[src/rtl/axi_burst_addr_gen_if.sv]
// Command and beat-descriptor channels of the per-beat AXI address generator.
// The master side issues burst commands and consumes beats; the slave side is the generator.
interface axi_burst_addr_gen_if #(
   parameter int ADDR_WIDTH = 32
);
   logic                  cmd_valid_i;
   logic                  cmd_ready_o;
   logic [ADDR_WIDTH-1:0] cmd_addr_i;
   logic [7:0]            cmd_len_i;
   logic [2:0]            cmd_size_i;
   logic [1:0]            cmd_burst_i;
   logic                  beat_valid_o;
   logic                  beat_ready_i;
   logic [ADDR_WIDTH-1:0] beat_addr_o;
   logic [7:0]            beat_idx_o;
   logic                  beat_last_o;
   logic                  beat_err_o;

   modport master (
      output cmd_valid_i, cmd_addr_i, cmd_len_i, cmd_size_i, cmd_burst_i, beat_ready_i,
      input  cmd_ready_o, beat_valid_o, beat_addr_o, beat_idx_o, beat_last_o, beat_err_o
   );

   modport slave (
      input  cmd_valid_i, cmd_addr_i, cmd_len_i, cmd_size_i, cmd_burst_i, beat_ready_i,
      output cmd_ready_o, beat_valid_o, beat_addr_o, beat_idx_o, beat_last_o, beat_err_o
   );
endinterface

[src/rtl/axi_burst_addr_gen.sv]
// Turns one AXI burst command into len+1 beat descriptors (address, index, last, error).
// Legality is decided once at accept; illegal bursts still emit the full beat count.
module axi_burst_addr_gen #(
   parameter int ADDR_WIDTH = 32,
   parameter int DATA_WIDTH = 64
) (
   input logic                 clk_i,
   input logic                 rst_ni,
   axi_burst_addr_gen_if.slave bus
);
   localparam logic [2:0]            MAX_SIZE    = 3'($clog2(DATA_WIDTH / 8));
   localparam logic [ADDR_WIDTH-1:0] ONE         = {{(ADDR_WIDTH-1){1'b0}}, 1'b1};
   localparam logic [1:0]            BURST_FIXED = 2'b00;
   localparam logic [1:0]            BURST_INCR  = 2'b01;
   localparam logic [1:0]            BURST_WRAP  = 2'b10;
   localparam logic [1:0]            BURST_RSVD  = 2'b11;

   typedef enum logic {IDLE, BURST} state_e;

   state_e                state_q, state_d;
   logic [ADDR_WIDTH-1:0] addr_q, addr_d;
   logic [ADDR_WIDTH-1:0] lower_q, lower_d;
   logic [ADDR_WIDTH-1:0] bound_q, bound_d;
   logic [7:0]            idx_q, idx_d;
   logic [7:0]            len_q, len_d;
   logic [2:0]            size_q, size_d;
   logic [1:0]            mode_q, mode_d;
   logic                  err_q, err_d;

   // Accept-time decode: effective generation mode, error flag and wrap window.
   logic [ADDR_WIDTH-1:0] acc_mask, acc_aligned, acc_last_addr, acc_container, acc_lower;
   logic                  acc_wrap_ok, acc_err;
   logic [1:0]            acc_mode;

   always_comb begin
      acc_mask      = (ONE << bus.cmd_size_i) - ONE;
      acc_aligned   = bus.cmd_addr_i & ~acc_mask;
      acc_last_addr = acc_aligned + ({{(ADDR_WIDTH-8){1'b0}}, bus.cmd_len_i} << bus.cmd_size_i);
      acc_container = {{(ADDR_WIDTH-9){1'b0}}, ({1'b0, bus.cmd_len_i} + 9'd1)} << bus.cmd_size_i;
      acc_lower     = bus.cmd_addr_i & ~(acc_container - ONE);
      acc_wrap_ok   = ((bus.cmd_len_i == 8'd1) || (bus.cmd_len_i == 8'd3) ||
                       (bus.cmd_len_i == 8'd7) || (bus.cmd_len_i == 8'd15)) &&
                      ((bus.cmd_addr_i & acc_mask) == '0);
      acc_mode      = bus.cmd_burst_i;
      acc_err       = (bus.cmd_size_i > MAX_SIZE);
      case (bus.cmd_burst_i)
         BURST_RSVD: begin
            acc_mode = BURST_FIXED;
            acc_err  = 1'b1;
         end
         BURST_WRAP: begin
            if (!acc_wrap_ok) begin
               acc_mode = BURST_FIXED;
               acc_err  = 1'b1;
            end
         end
         BURST_INCR: begin
            if (acc_last_addr[ADDR_WIDTH-1:12] != bus.cmd_addr_i[ADDR_WIDTH-1:12]) begin
               acc_err = 1'b1;
            end
         end
         default: ;
      endcase
   end

   // Address of the following beat; INCR realigns after the (possibly unaligned) first beat.
   logic [ADDR_WIDTH-1:0] beat_bytes, incr_next, wrap_next, next_addr;

   always_comb begin
      beat_bytes = ONE << size_q;
      incr_next  = (addr_q & ~(beat_bytes - ONE)) + beat_bytes;
      wrap_next  = addr_q + beat_bytes;
      if (wrap_next == bound_q) begin
         wrap_next = lower_q;
      end
      case (mode_q)
         BURST_INCR: next_addr = incr_next;
         BURST_WRAP: next_addr = wrap_next;
         default:    next_addr = addr_q;
      endcase
   end

   always_ff @(posedge clk_i or negedge rst_ni) begin
      if (!rst_ni) begin
         state_q <= IDLE;
         addr_q  <= '0;
         lower_q <= '0;
         bound_q <= '0;
         idx_q   <= '0;
         len_q   <= '0;
         size_q  <= '0;
         mode_q  <= BURST_FIXED;
         err_q   <= 1'b0;
      end else begin
         state_q <= state_d;
         addr_q  <= addr_d;
         lower_q <= lower_d;
         bound_q <= bound_d;
         idx_q   <= idx_d;
         len_q   <= len_d;
         size_q  <= size_d;
         mode_q  <= mode_d;
         err_q   <= err_d;
      end
   end

   always_comb begin
      state_d = state_q;
      addr_d  = addr_q;
      lower_d = lower_q;
      bound_d = bound_q;
      idx_d   = idx_q;
      len_d   = len_q;
      size_d  = size_q;
      mode_d  = mode_q;
      err_d   = err_q;
      case (state_q)
         IDLE: begin
            if (bus.cmd_valid_i) begin
               state_d = BURST;
               addr_d  = bus.cmd_addr_i;
               lower_d = acc_lower;
               bound_d = acc_lower + acc_container;
               idx_d   = '0;
               len_d   = bus.cmd_len_i;
               size_d  = bus.cmd_size_i;
               mode_d  = acc_mode;
               err_d   = acc_err;
            end
         end
         BURST: begin
            if (bus.beat_ready_i) begin
               if (idx_q == len_q) begin
                  state_d = IDLE;
               end else begin
                  idx_d  = idx_q + 8'd1;
                  addr_d = next_addr;
               end
            end
         end
         default: state_d = IDLE;
      endcase
   end

   always_comb begin
      bus.cmd_ready_o  = (state_q == IDLE);
      bus.beat_valid_o = (state_q == BURST);
      bus.beat_addr_o  = addr_q;
      bus.beat_idx_o   = idx_q;
      bus.beat_last_o  = (state_q == BURST) && (idx_q == len_q);
      bus.beat_err_o   = err_q;
   end
endmodule
[src/flat_wrapper.sv]
// flat-port wrapper written by rule: the top's interface ports become plain ports
module axi_burst_addr_gen_flat 
#(
   parameter int ADDR_WIDTH = 32,
   parameter int DATA_WIDTH = 64
)
  (clk_i, rst_ni, bus_cmd_valid_i, bus_cmd_addr_i, bus_cmd_len_i, bus_cmd_size_i, bus_cmd_burst_i, bus_beat_ready_i, bus_cmd_ready_o, bus_beat_valid_o, bus_beat_addr_o, bus_beat_idx_o, bus_beat_last_o, bus_beat_err_o);
  axi_burst_addr_gen_if #(.ADDR_WIDTH(ADDR_WIDTH)) bus_i ();
  input logic clk_i;
  input logic rst_ni;
  input wire logic [$bits(bus_i.cmd_valid_i)-1:0] bus_cmd_valid_i;
  input wire logic [$bits(bus_i.cmd_addr_i)-1:0] bus_cmd_addr_i;
  input wire logic [$bits(bus_i.cmd_len_i)-1:0] bus_cmd_len_i;
  input wire logic [$bits(bus_i.cmd_size_i)-1:0] bus_cmd_size_i;
  input wire logic [$bits(bus_i.cmd_burst_i)-1:0] bus_cmd_burst_i;
  input wire logic [$bits(bus_i.beat_ready_i)-1:0] bus_beat_ready_i;
  output wire logic [$bits(bus_i.cmd_ready_o)-1:0] bus_cmd_ready_o;
  output wire logic [$bits(bus_i.beat_valid_o)-1:0] bus_beat_valid_o;
  output wire logic [$bits(bus_i.beat_addr_o)-1:0] bus_beat_addr_o;
  output wire logic [$bits(bus_i.beat_idx_o)-1:0] bus_beat_idx_o;
  output wire logic [$bits(bus_i.beat_last_o)-1:0] bus_beat_last_o;
  output wire logic [$bits(bus_i.beat_err_o)-1:0] bus_beat_err_o;
  assign bus_i.cmd_valid_i = bus_cmd_valid_i;
  assign bus_i.cmd_addr_i = bus_cmd_addr_i;
  assign bus_i.cmd_len_i = bus_cmd_len_i;
  assign bus_i.cmd_size_i = bus_cmd_size_i;
  assign bus_i.cmd_burst_i = bus_cmd_burst_i;
  assign bus_i.beat_ready_i = bus_beat_ready_i;
  assign bus_cmd_ready_o = bus_i.cmd_ready_o;
  assign bus_beat_valid_o = bus_i.beat_valid_o;
  assign bus_beat_addr_o = bus_i.beat_addr_o;
  assign bus_beat_idx_o = bus_i.beat_idx_o;
  assign bus_beat_last_o = bus_i.beat_last_o;
  assign bus_beat_err_o = bus_i.beat_err_o;
  axi_burst_addr_gen #(.ADDR_WIDTH(ADDR_WIDTH), .DATA_WIDTH(DATA_WIDTH)) u_core (.clk_i(clk_i), .rst_ni(rst_ni), .bus(bus_i));
endmodule
[config.mk]
export PLATFORM = ihp-sg13g2
export DESIGN_NAME = axi_burst_addr_gen_flat
export DESIGN_NICKNAME = d
export VERILOG_FILES = /design/src/rtl/axi_burst_addr_gen_if.sv /design/src/rtl/axi_burst_addr_gen.sv /design/src/flat_wrapper.sv
export SDC_FILE = /design/constraint.sdc
export NUM_CORES = 1
export LEC_CHECK = 0
export BUFFER_PORTS_ARGS = -buffer_cell sg13g2_buf_2
export CORE_ASPECT_RATIO = 1.2
export CORE_UTILIZATION = 65
export CTS_CLUSTER_DIAMETER = 40
export DETAILED_ROUTE_END_ITERATION = 8
export PLACE_DENSITY = 0.87
export SYNTH_ARGS = -nofsm -noshare
export SYNTH_HDL_FRONTEND = slang
export SYNTH_SLANG_ARGS = --single-unit
export TNS_END_PERCENT = 5
[constraint.sdc]
create_clock -name clk_i -period 4.5 [get_ports clk_i]
set_clock_uncertainty 0.15 [all_clocks]
set_input_delay 0.45 -clock clk_i [delete_from_list [all_inputs] [get_ports clk_i]]
set_output_delay 0.45 -clock clk_i [all_outputs]
set_load 0.1 [all_outputs]
==> metrics, run 1 <==
status=finished with violations; failing checks=fanout limit; H-tree levels=5; # nets final=1532; Synth Area per Inst=13.7 µm²; critical path class=flip-flop to flip-flop; ant diodes=0; sw frac=36.6%; Reg clk slew, reported paths=20 ps; crit path DAT=3960 ps; 1st-pass router iterations=5; dominant cells by area after synthesis=dfrbpq_1, o21ai_1, mux2_1; RSZ-0062 raised after global routing=false; Routed Antenna Nets=0; Metal4 usage=0.925%; Max clock buf depth=3; first-pass GRT wire length=64400 µm; Internal Dissipation=3.94 mW; vias in the first global route=9711; area share of the largest cell type after synthesis=31.3%; setup TNS=0 ps; Fmax=258 MHz; number of unique standard cell types used by synthesis=40; P_leak=608 nW; area grow syn2layout=9.60%; total number of vias=10600; die width=190 µm; initial antenna violation count=0; crit start category=flip-flop; most common cell after layout, fill and taps aside=o21ai_1; Clock Latency Late Sink=370 ps; final hold vios=0; combinational share of power=37.9%; IO Pins=93; Reg area=5830 µm²; synthesized instance count=1361; # resized after CTS=0; grt Metal3 use=17.5%; placed cell count=1432; # hold bufs at CTS=0; PD cells=303 nW/µm²; worst min path class=input port to flip-flop; post-synth top area cell=dfrbpq_1; DR WL/cell=27.7 µm; Worst-Margin Slew=653 ps; WP data required=4580 ps; clock share of power=23.8%; GPL Wtd Cong=0.520; Slew Viols, Final=0; # DRC=0; Ys Warns=1; grt Metal2 use=35.9%; Seq pwr share=38.4%; CTS buffer count=49; Max VDD drop=5.99 mV; TritonCTS clock tree=built; Clock Sinks=119; Initial Util=66.7%; crit-path max FO=7; total gr overflow=0; post-synthesis register bit count=119; drt first-iter violations=896; Sw Pwr=2.27 mW; endpoints failing setup=0; Vias/cell=7.13; Crit. End Element=flip-flop; post-route minimum period=3880 ps; WL final=41300 µm; Core ar.=28000 µm²; most used routing layer=Metal2; Final HPWL DP=31800 µm; Port Buffer Count=92; non-filler cells, final=1490; CTS Root Cell=buf_8; DIE AREA=41800 µm²; max-fanout violation count=1; Max-Cap Viols=0; # Taps=0; Site Rows=48; Global Route Usage Sum=13.0%; Mapped Area=18700 µm²; fillers=1251; final period utilization=86.1%; largest net degree at the start of global routing=17; post-synthesis net count=1410; Post-CTS Setup Repair Bufs=0; Multi-input gate area=11000 µm²; Die Height=221 µm; Max-slew headroom=74.0%; most frequent cells in the layout=o21ai_1, nand2_1, dfrbpq_1, buf_1, buf_2; layout cell share with drive strength beyond 1=10.7%; sequential-to-total area share from yosys stat=31.3%
power by group through the flow:
stage	clock network, mW	registers, mW	logic (mW)
2_1_floorplan	0	2.74	1.43
3_3_place_gp	0	2.37	2.24
3_5_place_dp	0	2.38	2.29
4_1_cts	1.47	2.37	2.33
5_1_grt	1.53	2.41	2.53
6_report	1.48	2.38	2.35
per-stage QoR:
step                      setup WS (ps)  hold WS [ps]  cell area [µm²]  utilization (%)  power (mW)
final                               624           121            20400             73.1        6.21
after floorplan                    1380           110            18700                -        4.17
after CTS                           668           100            20400             73.1        6.17
after global placement              614           121            18900             67.6        4.60
after detailed placement            505           128            18900             67.6        4.67
after global routing                338          91.2            20400             73.1        6.48
layer usage:
| layer | up-vias | routed length, µm |
|---|---|---|
| Metal3 | 626 | 16100 |
| Metal1 | 5095 | - |
| Metal5 | - | 53 |
| Metal2 | 4895 | 21400 |
| Metal4 | 10 | 3780 |
final cells by class:
type / count / area share (%)
inverters: 64 / 1.71
flip-flops and latches: 119 / 28.5
multi-input cells: 1039 / 53.9
repair buffers: 210 / 8.30
clock buffers: 49 / 7.36
clock inverters: 9 / 0.240
sequential cells by signal, summed over array words and instances, names as in the netlist:
register                 count
u_core.lower_q              32
u_core.size_q                3
u_core.bus.beat_addr_o      32
u_core.bus.beat_valid_o      1
u_core.mode_q                2
u_core.bound_q              32
u_core.bus.beat_idx_o        8
u_core.bus.beat_err_o        1
u_core.len_q                 8
worst max-delay path, stage by stage, from the launching register on:
cell      delay (ps)
dfrbpq_1         210
buf_1            150
nand2_1           70
a221oi_1         370
a21o_1           300
a21oi_2          200
nor4_2           440
nand4_1          220
xor2_1           150
xor2_1           180
nand4_1          190
nor3_2           330
buf_1            230
buf_1            200
mux2_1           200
inv_1             50
o21ai_1           80
cells in the mapped netlist (all sizes together):
| library cell | n |
|---|---|
| nor4 | 26 |
| a21o | 24 |
| inv | 64 |
| nor3 | 45 |
| nand3b | 13 |
| nor2 | 86 |
| mux4 | 2 |
| or3 | 9 |
| nand3 | 56 |
| a21oi | 71 |
| o21ai | 146 |
| and2 | 36 |
| nor2b | 24 |
| or4 | 8 |
| nand4 | 39 |
| dfrbpq | 119 |
| or2 | 18 |
| a22oi | 52 |
| mux2 | 61 |
| nand2b | 28 |
| and4 | 15 |
| and3 | 18 |
| nand2 | 130 |
| xor2 | 40 |
| buf | 139 |
| xnor2 | 69 |
| a221oi | 23 |
cells by family after synthesis:
logic type                Yosys count  synth area share, %
AOI/OAI and AO/OA                 316                 17.1
xor gates and xnor gates          109                 8.48
buffers and inverters             203                 9.70
DFF                               119                 31.3
muxes                              63                 6.35
and+or+nand+nor                   551                 27.2
worst paths after layout:
path / endpoint / from / slack [ps] / depth (start not counted)
worst max-delay path: u_core.bus.beat_addr_o[17] / u_core.bus.beat_addr_o[2] / 620 / 16
worst min-delay path: u_core.lower_q[8] / bus_cmd_addr_i[8] / 120 / 3
worst max register to register: u_core.bus.beat_addr_o[17] / u_core.bus.beat_addr_o[2] / 620 / 16
worst min register to register: u_core.lower_q[4] / u_core.lower_q[4] / 140 / 2
max in group asynchronous: u_core.bus.beat_addr_o[10] / rst_ni / 2980 / 5
min in group asynchronous: u_core.bus.beat_idx_o[1] / rst_ni / 160 / 1
(Power assumes the default switching activity.)
==> run 2: changes to the inputs <==
ABC_AREA = 1   (was unset)
SKIP_LAST_GASP = 1   (was unset)
==> run 2 against run 1 <==
Critical path depth is 13 higher. Count of clock-buffer cells in the layout stayed put. The flow still finishes with violations (fanout limit). Setup slack worse by 290 ps. Synthesized cell count is 4.0% higher.
==> metrics, run 2 <==
final period utilization=92.7% (+6.5 points); CTS Root Cell=buf_8; Crit. End Element=flip-flop; Max-Cap Viols=0 (unchanged); P_leak=517 nW (-15%); drt first-iter violations=807 (-9.9%); max-fanout violation count=1 (unchanged); Synth Area per Inst=11.9 µm² (-13%); Vias/cell=6.45 (-9.6%); PD cells=309 nW/µm² (+1.8%); Max clock buf depth=3 (unchanged); DR WL/cell=24.6 µm (-11%); area share of the largest cell type after synthesis=34.5% (+3.2 points); Ys Warns=1 (unchanged); most frequent cells in the layout=nand2_1, nor2_1, inv_1, a21oi_1, nand3_1; post-synthesis net count=1465 (+3.9%); DR WL Metal3=15600 µm (-3.4%); post-synthesis register bit count=119 (unchanged); total number of vias=10300 (-3.3%); vias in the first global route=9466 (-2.5%); setup TNS=0 ps (unchanged); Die Height=212 µm (-4.0%); Slew Viols, Final=0 (unchanged); Setup WS pre-CTS=154 ps (-351 ps); DIE AREA=38600 µm² (-7.7%); CTS buffer count=49 (unchanged); initial antenna violation count=0 (unchanged); ys flop type=dfrbpq_1; critical path class=flip-flop to flip-flop; Port Buffer Count=92 (unchanged); Max-slew headroom=79.7% (+5.7 points); synthesized instance count=1416 (+4.0%); Clock Sinks=119 (unchanged); Max VDD drop=3.55 mV (-41%); Metal4 routed WL=3840 µm (+1.6%); post-synth top area cell=dfrbpq_1; Reg clk slew, reported paths=20 ps (about the same); # DRC=0 (unchanged); Routed Antenna Nets=0 (unchanged); cell repeated most along the worst path=nand2_2; post-route minimum period=4170 ps (+294 ps); Site Rows=46 (-4.2%); # Taps=0 (unchanged); Final HPWL DP=29800 µm (-6.2%); crit path DAT=4260 ps (+300 ps); H-tree levels=5 (unchanged); crit-path max FO=8 (+1); Clock Latency Late Sink=370 ps (about the same); worst min path class=input port to flip-flop; status=finished with violations; ant diodes=0 (unchanged); Post-synth top cells=nand2_1, nor2_1, inv_1; Fmax=240 MHz (-7.1%); WP data required=4580 ps (about the same); Worst-Margin Slew=510 ps (-143 ps); endpoints failing setup=0 (unchanged); dominant cells by area after synthesis=dfrbpq_1, nand2_1, a21oi_1; # resized after CTS=0 (unchanged); first-pass GRT wire length=61400 µm (-4.6%); WL final=39100 µm (-5.3%); Initial Util=66.2% (-0.48 points); total gr overflow=0 (unchanged); Global Route Usage Sum=13.5% (+0.50 points); area grow syn2layout=14.2%; IO Pins=93 (unchanged); setup slack after layout=329 ps (-294 ps); crit start category=flip-flop; most numerous cell in the Yosys netlist=nand2_1; slowest cell delay on critical path=230 ps (-210 ps); TritonCTS clock tree=built; # hold bufs at CTS=0 (unchanged); 1st-pass router iterations=5 (unchanged); sequential-to-total area share from yosys stat=34.5% (+3.2 points); GPL Wtd Cong=0.558 (+7.3%); number of unique standard cell types used by synthesis=36 (-10%); # nets final=1635 (+6.7%); largest net degree at the start of global routing=17 (unchanged); Metal2 Wirelength=19700 µm (-7.8%); die width=182 µm (-3.9%); Mapped Area=16900 µm² (-9.3%); layout cell share with drive strength beyond 1=13.2% (+2.5 points); most common cell after layout, fill and taps aside=nand2_1; Slowest cell on crit path=nand4_1; Core ar.=25500 µm² (-8.6%); final hold vios=0 (unchanged); failing checks=fanout limit; RSZ-0062 raised after global routing=false
==> run 2: cells by family after synthesis <==
logic type / Yosys count / share of synthesized area, %
AND/OR/NAND/NOR: 744 / 36.0
AO/OA/AOI/OAI: 259 / 14.8
buffers and inverters: 237 / 9.77
flip-flops: 119 / 34.5
XOR/XNOR: 52 / 4.46
multiplexers: 5 / 0.547
==> run 2: final cells by class <==
cell class	count	area (µm²)
inverter	170	973
clock inverter	9	49.0
clock buffer	49	1500
multi-input combinational	1060	9440
fill	1178	6220
timing repair buffer	186	1520
sequential	119	5830
==> run 2: timing repair <==
| action | CTS | global route |
|---|---|---|
| setup endpoints to repair | 0 | 29 |
| setup buffers | 0 | 8 |
| hold endpoints to repair | 0 | 0 |
==> run 2: per-stage QoR <==
stage               total power, mW  utilization, %  area (µm²)  hold slack, ps  instances
floorplan                      3.92               -       16900             116       1416
global placement               4.35            69.3       17700             130       1527
detailed placement             4.41            69.3       17700             136       1527
CTS                            5.93            75.4       19300             105       1585
global route                   6.26            75.6       19300             107       1593
finish                         5.97            75.6       19300             129       1593
==> run 2: path summary, 6_finish.rpt <==
| check | from | end | slack [ps] | cells past startpoint |
|---|---|---|---|---|
| min | bus_cmd_addr_i[21] | u_core.lower_q[21] | 130 | 3 |
| max in group asynchronous | rst_ni | u_core.bus.beat_addr_o[7] | 3050 | 5 |
| min in group asynchronous | rst_ni | u_core.bus.beat_addr_o[27] | 160 | 1 |
| max reg2reg | u_core.size_q[2] | u_core.bus.beat_addr_o[8] | 330 | 29 |
| min reg2reg | u_core.lower_q[0] | u_core.lower_q[0] | 140 | 2 |
| max | u_core.size_q[2] | u_core.bus.beat_addr_o[8] | 330 | 29 |
==> run 2: power by group <==
group	total, mW	switching [mW]	internal (mW)
clock network	1.49	0.431	1.06
registers	2.31	0.264	2.05
logic	2.17	1.50	0.673
==> run 2: routing by layer <==
metal | share of wire [%] | vias to the layer above | track usage (%)
Metal3 | 40 | 615 | 18.8
Metal1 | - | 5023 | -
Metal5 | 0 | - | 0
Metal4 | 9.8 | 0 | 1.31
Metal2 | 50 | 4637 | 36.1
==> run 2: critical path: cells and delay by family, from the launching register on <==
kind                      cells  cell delay [ps]
DFF                           1              220
xor gates and xnor gates      1              150
and+or+nand+nor              22             2700
buffers and inverters         4              630
AOI/OAI and AO/OA             2              180
==> run 3: changes to the inputs <==
CORE_ASPECT_RATIO = unset   (was 1.2)
CORE_UTILIZATION = 66   (was 65)
PLACE_DENSITY = 0.89   (was 0.87)
==> run 3 against run 2 <==
The flow still finishes with violations (fanout limit). Critical endpoint is now u_core.bus.beat_addr_o[11]. Combinational power about the same. Global-route usage decreased by 0.16 points. Sequential share of layout area about the same. Die area decreased by 1.4%.
==> metrics, run 3 (same netlist as run 2, synthesis figures left out) <==
first-pass GRT wire length=61400 µm (-0.13%); Routed Antenna Nets=0 (unchanged); Initial Util=68.3% (+2.1 points); crit path DAT=4310 ps (+50 ps); Slowest cell on crit path=nor3_2; CTS buffer count=49 (unchanged); status=finished with violations; Util after Layout=78.1% (+2.5 points); Site Rows=41 (-11%); PD cells=309 nW/µm² (about the same); WL final=39100 µm (about the same); failing checks=fanout limit; Core ar.=24800 µm² (-3.0%); vias in the first global route=9584 (+1.2%); crit start category=flip-flop; 1st-pass router iterations=5 (unchanged); IO Pins=93 (unchanged); # DRC=0 (unchanged); area grow syn2layout=14.3%; cell repeated most along the worst path=nand2_2; total gr overflow=0 (unchanged); most common cell after layout, fill and taps aside=nand2_1; # Taps=0 (unchanged); largest net degree at the start of global routing=17 (unchanged); GPL Wtd Cong=0.537 (-3.7%); max-fanout violation count=1 (unchanged); Pwr Total=5.98 mW (+0.14%); most frequent cells in the layout=nand2_1, nor2_1, inv_1, a21oi_1, nand3_1; WP data required=4590 ps (about the same); worst min path class=input port to flip-flop; # nets final=1640 (+0.31%); Max clock buf depth=3 (unchanged); Placement Cell Area=17700 µm² (about the same); fillers=1070 (-9.2%); Worst-Margin Slew=434 ps (-75.6 ps); Port Buffer Count=92 (unchanged); Final HPWL DP=29400 µm (-1.5%); setup TNS=0 ps (unchanged); endpoints failing setup=0 (unchanged); # resized after CTS=0 (unchanged); fin area=19300 µm² (+0.15%); post-route minimum period=4220 ps (+51.0 ps); crit-path max FO=7 (-1); H-tree levels=5 (unchanged); Max-slew headroom=82.7% (+3.0 points); Multi-input gate area=9440 µm² (unchanged); Fmax=237 MHz (-1.2%); ant diodes=0 (unchanged); Max VDD drop=8.93 mV (+150%); slowest cell delay on critical path=270 ps (+40 ps); placed cell count=1529 (+0.13%); CTS Root Cell=buf_8; final period utilization=93.8% (+1.1 points); Setup WS pre-CTS=221 ps (+66.9 ps); Reg clk slew, reported paths=20 ps (about the same); die width=195 µm (+7.0%); final hold vios=0 (unchanged); setup slack after layout=278 ps (-51.0 ps); Reg area=5830 µm² (unchanged); P_leak=475 nW (-8.1%); Max-Cap Viols=0 (unchanged); Crit. End Element=flip-flop; DR WL/cell=24.5 µm (-0.38%); total number of vias=10300 (+0.049%); initial antenna violation count=0 (unchanged); Hold WS=122 ps (-7.13 ps); TritonCTS clock tree=built; layout cell share with drive strength beyond 1=13.1% (-0.10 points); Slew Viols, Final=0 (unchanged); drt first-iter violations=862 (+6.8%); non-filler cells, final=1598 (+0.31%); Vias/cell=6.43 (-0.26%); Global Route Usage Sum=13.4% (-0.16 points); Die Height=195 µm (-7.9%); Clock Latency Late Sink=370 ps (about the same); DIE AREA=38100 µm² (-1.4%); Clock Sinks=119 (unchanged); critical path class=flip-flop to flip-flop
## run 3: cell type report
class | count | area share [%]
Timing Repair Buffer | 191 | 8.03
Multi-Input combinational cell | 1060 | 48.8
Inverter | 170 | 5.03
Clock inverter | 9 | 0.253
Sequential cell | 119 | 30.1
Clock buffer | 49 | 7.78
## run 3: repair_timing
action                                  CTS  global route
hold endpoints to repair                  0             0
endpoints found under the setup margin    0            29
setup buffers                             0            11
hold buffers                              0             0
## run 3: worst paths after layout
path	from	end	slack [ps]	cells past startpoint
max in group asynchronous	rst_ni	u_core.bus.beat_addr_o[10]	2820	6
setup reg to reg	u_core.size_q[2]	u_core.bus.beat_addr_o[11]	280	28
hold / removal	bus_cmd_addr_i[23]	u_core.lower_q[23]	120	3
hold reg to reg	u_core.bound_q[25]	u_core.bound_q[25]	150	2
min in group asynchronous	rst_ni	u_core.bus.beat_idx_o[7]	180	1
setup / recovery	u_core.size_q[2]	u_core.bus.beat_addr_o[11]	280	28
## run 3: worst max-delay path, delay by kind of cell, from the launching register on
kind | cells | cell delay [ps]
buffers and inverters | 4 | 580
flip-flops | 1 | 230
AO/OA/AOI/OAI | 2 | 150
XOR/XNOR | 1 | 170
AND/OR/NAND/NOR | 21 | 2800
## run 3: where the power goes
group / switching, mW / internal (mW) / total, mW
sequential: 0.266 / 2.05 / 2.31
combinational: 1.50 / 0.675 / 2.17
clock: 0.432 / 1.06 / 1.49
total: 2.20 / 3.78 / 5.98
## run 3: routing by layer
metal   track usage [%]  wire [µm]
Metal5                0         23
Metal4            0.520       3500
Metal3             20.0      16400
Metal2             34.5      19200
